`src/rtl/fp_pkg.sv`:
```
// ============================================================================
// fp_pkg : rounding-mode encodings, operand class bits and format helpers
// Revision: 1.0
// ============================================================================
`default_nettype none

package fp_pkg;

    typedef enum logic [2:0] {
        RM_RNE = 3'b000,
        RM_RTZ = 3'b001,
        RM_RDN = 3'b010,
        RM_RUP = 3'b011,
        RM_RMM = 3'b100
    } rmode_e;

    typedef struct packed {
        logic zero;
        logic inf;
        logic qnan;
        logic snan;
    } fp_class_t;

    function automatic int bias(input int exp_w);
        return (1 << (exp_w - 1)) - 1;
    endfunction

    // Canonical quiet NaN: sign 0, all-ones exponent, fraction MSB set.
    function automatic logic [127:0] qnan(input int exp_w, input int frc_w);
        return ((128'd1 << (exp_w + 1)) - 128'd1) << (frc_w - 1);
    endfunction

endpackage

`default_nettype wire

```
`src/rtl/fp_mul_round.sv`:
```
// ============================================================================
// fp_mul_round : combinational round, overflow/underflow and pack stage
// Revision: 1.0
// ============================================================================
`default_nettype none

module fp_mul_round
    import fp_pkg::*;
#(
    parameter int EXP_W = 8,
    parameter int FRC_W = 23
) (
    input  logic                    [FRC_W:0]       mant,
    input  logic                    [2:0]           grs,
    input  logic signed             [EXP_W+1:0]     exp_n,
    input  logic                                    sign,
    input  logic                    [2:0]           r_mode,
    input  fp_class_t                               cls_x,
    input  fp_class_t                               cls_y,
    output logic                    [EXP_W+FRC_W:0] z,
    output logic                                    ovrf,
    output logic                                    udrf,
    output logic                                    nv
);

    localparam int W = 1 + EXP_W + FRC_W;
    localparam logic [W-1:0]             QNAN_C  = W'(qnan(EXP_W, FRC_W));
    localparam logic signed [EXP_W+1:0]  EXP_MAX = {2'b00, {EXP_W{1'b1}}};
    localparam logic [EXP_W+1:0]         EXP_ONE = {{(EXP_W+1){1'b0}}, 1'b1};

    logic                   inc;
    logic                   to_inf;
    logic                   nan_any;
    logic                   inf_zero;
    logic [FRC_W+1:0]       mant_r;
    logic [FRC_W-1:0]       frac_f;
    logic signed [EXP_W+1:0] exp_r;

    always_comb begin
        inc      = 1'b0;
        to_inf   = 1'b0;
        z        = '0;
        ovrf     = 1'b0;
        udrf     = 1'b0;
        nv       = 1'b0;
        nan_any  = cls_x.qnan | cls_x.snan | cls_y.qnan | cls_y.snan;
        inf_zero = (cls_x.inf & cls_y.zero) | (cls_x.zero & cls_y.inf);

        case (rmode_e'(r_mode))
            RM_RTZ:  inc = 1'b0;
            RM_RDN:  inc = sign & (|grs);
            RM_RUP:  inc = ~sign & (|grs);
            RM_RMM:  inc = grs[2];
            default: inc = grs[2] & (grs[1] | grs[0] | mant[0]);
        endcase

        case (rmode_e'(r_mode))
            RM_RTZ:  to_inf = 1'b0;
            RM_RDN:  to_inf = sign;
            RM_RUP:  to_inf = ~sign;
            default: to_inf = 1'b1;
        endcase

        mant_r = {1'b0, mant} + {{(FRC_W+1){1'b0}}, inc};
        if (mant_r[FRC_W+1]) begin
            frac_f = mant_r[FRC_W:1];
            exp_r  = exp_n + EXP_ONE;
        end else begin
            frac_f = mant_r[FRC_W-1:0];
            exp_r  = exp_n;
        end

        // Special operands win over every numeric path.
        if (nan_any || inf_zero) begin
            z  = QNAN_C;
            nv = cls_x.snan | cls_y.snan | inf_zero;
        end else if (cls_x.inf || cls_y.inf) begin
            z = {sign, {EXP_W{1'b1}}, {FRC_W{1'b0}}};
        end else if (cls_x.zero || cls_y.zero) begin
            z = {sign, {(W-1){1'b0}}};
        end else if (exp_n[EXP_W+1] || (exp_n == '0)) begin
            udrf = 1'b1;
            z    = {sign, {(W-1){1'b0}}};
        end else if (exp_r >= EXP_MAX) begin
            ovrf = 1'b1;
            z    = to_inf ? {sign, {EXP_W{1'b1}}, {FRC_W{1'b0}}}
                          : {sign, {(EXP_W-1){1'b1}}, 1'b0, {FRC_W{1'b1}}};
        end else begin
            z = {sign, exp_r[EXP_W-1:0], frac_f};
        end
    end

endmodule

`default_nettype wire

```
`src/rtl/fp_mul_pipe.sv`:
```
// ============================================================================
// fp_mul_pipe : 3-stage valid/ready IEEE-754 multiplier (unpack, normalise, round)
// Revision: 1.0
// ============================================================================
`default_nettype none

module fp_mul_pipe
    import fp_pkg::*;
#(
    parameter int EXP_W = 8,
    parameter int FRC_W = 23
) (
    input  logic                    clk,
    input  logic                    rst_n,
    input  logic                    in_valid,
    output logic                    in_ready,
    input  logic [EXP_W+FRC_W:0]    fp_X,
    input  logic [EXP_W+FRC_W:0]    fp_Y,
    input  logic [2:0]              r_mode,
    output logic                    out_valid,
    input  logic                    out_ready,
    output logic [EXP_W+FRC_W:0]    fp_Z,
    output logic                    ovrf,
    output logic                    udrf,
    output logic                    nv
);

    localparam int M = FRC_W + 1;
    localparam int W = 1 + EXP_W + FRC_W;
    localparam logic [EXP_W+1:0] BIAS_C  = (EXP_W+2)'(bias(EXP_W));
    localparam logic [EXP_W+1:0] EXP_ONE = {{(EXP_W+1){1'b0}}, 1'b1};

    function automatic fp_class_t classify(input logic [EXP_W-1:0] e, input logic [FRC_W-1:0] f);
        fp_class_t c;
        c.zero = (e == '0);
        c.inf  = (&e) & (f == '0);
        c.qnan = (&e) & f[FRC_W-1];
        c.snan = (&e) & ~f[FRC_W-1] & (f != '0);
        return c;
    endfunction

    logic ld1, ld2, ld3;

    logic                    s1_valid_q, s1_valid_d, s1_sign_q, s1_sign_d;
    logic signed [EXP_W+1:0] s1_exp_q, s1_exp_d;
    logic [2*M-1:0]          s1_prod_q, s1_prod_d;
    fp_class_t               s1_cls_x_q, s1_cls_x_d, s1_cls_y_q, s1_cls_y_d;
    logic [2:0]              s1_rmode_q, s1_rmode_d;

    logic                    s2_valid_q, s2_valid_d, s2_sign_q, s2_sign_d;
    logic signed [EXP_W+1:0] s2_exp_q, s2_exp_d;
    logic [FRC_W:0]          s2_mant_q, s2_mant_d;
    logic [2:0]              s2_grs_q, s2_grs_d;
    fp_class_t               s2_cls_x_q, s2_cls_x_d, s2_cls_y_q, s2_cls_y_d;
    logic [2:0]              s2_rmode_q, s2_rmode_d;

    logic                    s3_valid_q, s3_valid_d;
    logic [W-1:0]            fp_z_q, fp_z_d;
    logic                    ovrf_q, ovrf_d, udrf_q, udrf_d, nv_q, nv_d;

    logic [2*M-1:0]          norm_prod;
    logic [W-1:0]            rnd_z;
    logic                    rnd_ovrf, rnd_udrf, rnd_nv;

    always_comb begin
        ld3 = ~s3_valid_q | out_ready;
        ld2 = ~s2_valid_q | ld3;
        ld1 = ~s1_valid_q | ld2;

        s1_valid_d = s1_valid_q;  s1_sign_d  = s1_sign_q;   s1_exp_d   = s1_exp_q;
        s1_prod_d  = s1_prod_q;   s1_cls_x_d = s1_cls_x_q;  s1_cls_y_d = s1_cls_y_q;
        s1_rmode_d = s1_rmode_q;
        s2_valid_d = s2_valid_q;  s2_sign_d  = s2_sign_q;   s2_exp_d   = s2_exp_q;
        s2_mant_d  = s2_mant_q;   s2_grs_d   = s2_grs_q;    s2_cls_x_d = s2_cls_x_q;
        s2_cls_y_d = s2_cls_y_q;  s2_rmode_d = s2_rmode_q;
        s3_valid_d = s3_valid_q;  fp_z_d     = fp_z_q;
        ovrf_d     = ovrf_q;      udrf_d     = udrf_q;      nv_d       = nv_q;
        norm_prod  = s1_prod_q[2*M-1] ? s1_prod_q : (s1_prod_q << 1);

        if (ld1) begin
            s1_valid_d = in_valid;
            if (in_valid) begin
                s1_sign_d  = fp_X[W-1] ^ fp_Y[W-1];
                s1_exp_d   = $signed({2'b00, fp_X[W-2:FRC_W]}) + $signed({2'b00, fp_Y[W-2:FRC_W]})
                           - $signed(BIAS_C);
                s1_prod_d  = {{M{1'b0}}, 1'b1, fp_X[FRC_W-1:0]} * {{M{1'b0}}, 1'b1, fp_Y[FRC_W-1:0]};
                s1_cls_x_d = classify(fp_X[W-2:FRC_W], fp_X[FRC_W-1:0]);
                s1_cls_y_d = classify(fp_Y[W-2:FRC_W], fp_Y[FRC_W-1:0]);
                s1_rmode_d = r_mode;
            end
        end

        if (ld2) begin
            s2_valid_d = s1_valid_q;
            if (s1_valid_q) begin
                s2_sign_d  = s1_sign_q;
                s2_exp_d   = s1_prod_q[2*M-1] ? (s1_exp_q + $signed(EXP_ONE)) : s1_exp_q;
                s2_mant_d  = norm_prod[2*M-1 -: M];
                s2_grs_d   = {norm_prod[M-1], norm_prod[M-2], |norm_prod[M-3:0]};
                s2_cls_x_d = s1_cls_x_q;
                s2_cls_y_d = s1_cls_y_q;
                s2_rmode_d = s1_rmode_q;
            end
        end

        // Output word only changes when a new beat lands, so it holds under stall.
        if (ld3) begin
            s3_valid_d = s2_valid_q;
            if (s2_valid_q) begin
                fp_z_d = rnd_z;
                ovrf_d = rnd_ovrf;
                udrf_d = rnd_udrf;
                nv_d   = rnd_nv;
            end
        end
    end

    fp_mul_round #(
        .EXP_W (EXP_W),
        .FRC_W (FRC_W)
    ) u_round (
        .mant   (s2_mant_q),
        .grs    (s2_grs_q),
        .exp_n  (s2_exp_q),
        .sign   (s2_sign_q),
        .r_mode (s2_rmode_q),
        .cls_x  (s2_cls_x_q),
        .cls_y  (s2_cls_y_q),
        .z      (rnd_z),
        .ovrf   (rnd_ovrf),
        .udrf   (rnd_udrf),
        .nv     (rnd_nv)
    );

    always_ff @(posedge clk or negedge rst_n) begin
        if (!rst_n) begin
            s1_valid_q <= 1'b0;  s1_sign_q  <= 1'b0;  s1_exp_q   <= '0;
            s1_prod_q  <= '0;    s1_cls_x_q <= '0;    s1_cls_y_q <= '0;
            s1_rmode_q <= '0;
            s2_valid_q <= 1'b0;  s2_sign_q  <= 1'b0;  s2_exp_q   <= '0;
            s2_mant_q  <= '0;    s2_grs_q   <= '0;    s2_cls_x_q <= '0;
            s2_cls_y_q <= '0;    s2_rmode_q <= '0;
            s3_valid_q <= 1'b0;  fp_z_q     <= '0;
            ovrf_q     <= 1'b0;  udrf_q     <= 1'b0;  nv_q       <= 1'b0;
        end else begin
            s1_valid_q <= s1_valid_d;  s1_sign_q  <= s1_sign_d;   s1_exp_q   <= s1_exp_d;
            s1_prod_q  <= s1_prod_d;   s1_cls_x_q <= s1_cls_x_d;  s1_cls_y_q <= s1_cls_y_d;
            s1_rmode_q <= s1_rmode_d;
            s2_valid_q <= s2_valid_d;  s2_sign_q  <= s2_sign_d;   s2_exp_q   <= s2_exp_d;
            s2_mant_q  <= s2_mant_d;   s2_grs_q   <= s2_grs_d;    s2_cls_x_q <= s2_cls_x_d;
            s2_cls_y_q <= s2_cls_y_d;  s2_rmode_q <= s2_rmode_d;
            s3_valid_q <= s3_valid_d;  fp_z_q     <= fp_z_d;
            ovrf_q     <= ovrf_d;      udrf_q     <= udrf_d;      nv_q       <= nv_d;
        end
    end

    assign in_ready  = ld1;
    assign out_valid = s3_valid_q;
    assign fp_Z      = fp_z_q;
    assign ovrf      = ovrf_q;
    assign udrf      = udrf_q;
    assign nv        = nv_q;

endmodule

`default_nettype wire
```
`config.mk`:
```
export PLATFORM = asap7
export DESIGN_NAME = fp_mul_pipe
export DESIGN_NICKNAME = d
export VERILOG_FILES = /design/src/rtl/fp_pkg.sv /design/src/rtl/fp_mul_round.sv /design/src/rtl/fp_mul_pipe.sv
export SDC_FILE = /design/constraint.sdc
export NUM_CORES = 2
export LEC_CHECK = 0
export BUFFER_PORTS_ARGS = -buffer_cell BUFx2_ASAP7_75t_R
export CAP_MARGIN = 40
export CORE_MARGIN = 1.2
export CORE_UTILIZATION = 33
export CORNER = BC
export CTS_BUF_LIST = BUFx4_ASAP7_75t_R BUFx8_ASAP7_75t_R
export DETAILED_ROUTE_END_ITERATION = 7
export PLACE_DENSITY = 0.5
export SYNTH_ARGS = -nofsm -noshare
export SYNTH_HDL_FRONTEND = slang
export SYNTH_SLANG_ARGS = --single-unit
```
`constraint.sdc`:
```
# times in ps, capacitances in fF
create_clock -name clk -period 1050 [get_ports clk]
set_input_delay 210 -clock clk [delete_from_list [all_inputs] [get_ports clk]]
set_output_delay 210 -clock clk [all_outputs]
set_load 2 [all_outputs]
```
==> reports/qor.yml <==
m2_usage_pct: 21.1
gp_congestion: 0.566
cp_cell_sequence: "BUFx2, AND2x2, FAx1, INVx1, FAx1, INVx1, FAx1, INVx1, FAx1, XOR2x2, FAx1, INVx1, FAx1, XOR2x2, AND4x1, INVx1, OA211x2, OA211x2, OAI21x1, AOI21x1, OA21x2, OA21x2, OR4x1, OA211x2"
path_buf_inv: 6
synth.cell_area_um2: 382
tritoncts: "built"
path_class: "input port to register"
status: "completed"
layout_common_cells: "874 x INVx1, 534 x AND2x2, 469 x FAx1"
cts_buffer_depth: 2
crit_path_start_kind: "input port"
drc: 0
slew_violations: 0
cp_common_cell: "FAx1"
hold_class: "register to register"
vias: 25300
gr-max-usage-layer: "M2"
yosys_register_bits: 157
rsz0062_at_grt: "no"
ctsResizeCount: 0
grt_pass1_wl_um: 13500
final.min_clock_period_ps: 883
clockRootBuffer: "BUFx8"
drive_gt1_share_pct: 34.3
cts.sinks: 157
nets: 4008
cts_hold_buf: 0
first_global_vias: 24000
postCtsSetupBuffers: 0
synth-simple-area-share_pct: 23.1
cp.arrival_ps: 929
via_per_inst: 6.66
synth_area_per_cell_um2: 0.115
avgRoutedWirePerCell_um: 2.25
use_m4_pct: 1.29
synth_ff_type: "DFFASRHQNx1"
ys.warnings.count: 1
nFillCells: 6005
core_area_um2: 1150
fp.dieW_um: 36.4
worst_setup_path_end_kind: "register"
synth_compound_area_share_pct: 9.94
numCtsBuffers: 17
hold_ws_ps: 38.6
drtAntennaViolNets: 0
htreeDepth: 4
synthAdderAreaFrac_pct: 27.0
grt-ovfl-total: 0
maxSlewHeadroom_pct: 28.2
synthCells: 3335
postLayoutCoreUtil_pct: 35.0
die_h_um: 36.4
fp-row-count: 125
cap_viol_max_count: 0
max_freq_ghz: 1.13
first_pass_iters: 4
dpl.hpwl_um: 6740
ys_seq_area_share_pct: 15.6
clkSlewWorstSetupHoldPaths_ps: 16
wirelength_um: 8520
crit_slowest_cell: "FAx1"
clk_latency_ps: 52
diodes: 0
die-area_um2: 1330
setup_viol: 0
pin_count: 108
crit_fanout: 25
cp.required_ps: 1096
synthDistinctLibCells: 41
initial_core_util_pct: 33.3
final_common_cell: "INVx1"
cp_slowest_stage_delay_ps: 76
use_m3_pct: 15.5
synth-async-reset-ratio_pct: 100
portBuffers: 107
synth_xor_area_share_pct: 11.0
hold_viol: 0
synthToLayoutAreaGrowth_pct: 4.92
skew_ps: 5.32
grt_usage_pct: 7.98
drt_iter0_markers: 647
synth_comb_area_leader: "adder cells"
tightest_slew_ps: 230
post-route-period-util_pct: 84.1
grt_max_degree: 84
cp_top_family: "adder cells"
setup-tns-final_ps: 0
cell usage after synthesis (42+ instances only):
cell type | number | area, um^2
OR3x1 | 49 | 4.29
AND2x2 | 534 | 46.7
OA211x2 | 42 | 4.90
BUFx2 | 165 | 12.0
OA21x2 | 77 | 7.86
AO21x1 | 109 | 9.54
DFFASRHQNx1 | 157 | 59.5
NAND2x1 | 178 | 15.6
FAx1 | 469 | 95.7
MAJx2 | 57 | 7.48
XNOR2x2 | 166 | 26.6
AND3x1 | 58 | 5.07
OR2x2 | 46 | 4.02
XOR2x2 | 94 | 15.1
INVx1 | 874 | 38.2
NOR2x1 | 77 | 6.74
cell type report:
class | instances | area, um^2 | area share, %
Timing Repair Buffer | 128 | 10.2 | 2.54
Sequential cell | 157 | 59.5 | 14.8
Tap cell | 313 | 9.13 | 2.28
Clock buffer | 18 | 3.15 | 0.786
Inverter | 874 | 38.2 | 9.54
Tie cell | 157 | 6.87 | 1.71
Multi-Input combinational cell | 2133 | 272 | 67.8
Clock inverter | 13 | 2.11 | 0.527
per-stage QoR:
step,cells,worst slack (ps),instance area [um^2]
5_1_grt,3793,143,401
6_report,3793,167,401
3_5_place_dp,3762,112,396
4_1_cts,3793,168,401
3_3_place_gp,3759,108,395
2_1_floorplan,3491,158,389
routing by layer:
layer	share of wire (%)	wire (um)
M3	48	4060
M2	44	3740
M4	6.8	583
M5	1.5	131
M6	0	0
M7	0	0
flip-flops by register name, summed over array words and instances (netlist names), 3 cells and up:
name        cells
s2_cls_x_q      4
s1_rmode_q      3
s1_prod_q      48
s2_rmode_q      3
s2_grs_q        3
fp_Z           32
s1_exp_q       10
s1_cls_y_q      4
s2_mant_q      24
s2_cls_y_q      4
s1_cls_x_q      4
s2_exp_q       10
path summary, 6_finish.rpt:
| path | from | to | slack (ps) | depth (start not counted) |
|---|---|---|---|---|
| max in group asynchronous | rst_n | s1_prod_q[7]$_DFFE_PN0P_ | 766 | 2 |
| min | fp_Z[2]$_DFFE_PN0P_ | fp_Z[2]$_DFFE_PN0P_ | 39 | 1 |
| min reg2reg | fp_Z[2]$_DFFE_PN0P_ | fp_Z[2]$_DFFE_PN0P_ | 39 | 1 |
| max reg2reg | s2_rmode_q[0]$_DFFE_PN0P_ | fp_Z[13]$_DFFE_PN0P_ | 627 | 11 |
| min in group asynchronous | rst_n | fp_Z[12]$_DFFE_PN0P_ | 161 | 1 |
| max | fp_X[12] | s1_prod_q[43]$_DFFE_PN0P_ | 167 | 24 |
worst reg2reg max path, stage delays in order, from the launching register on:
cell         delay [ps]
DFFASRHQNx1          60
XNOR2x1              23
OR4x1                30
AND2x2               17
OR5x1                49
OR3x1                55
OR3x1                37
OR3x1                22
AND4x1               16
OA21x2               15
OR3x2                54
OAI22x1              33
kinds of logic after synthesis:
group,count (synthesis)
XOR/XNOR,262
other,1
buffers and inverters,1044
flip-flops,157
adder cells (fa/ha/maj),526
AND/OR/NAND/NOR,998
AO/OA/AOI/OAI,347
Power is left out: the tool's default activity adds up to more than one toggle a clock period on the data nets, which glitch-free logic cannot reach.
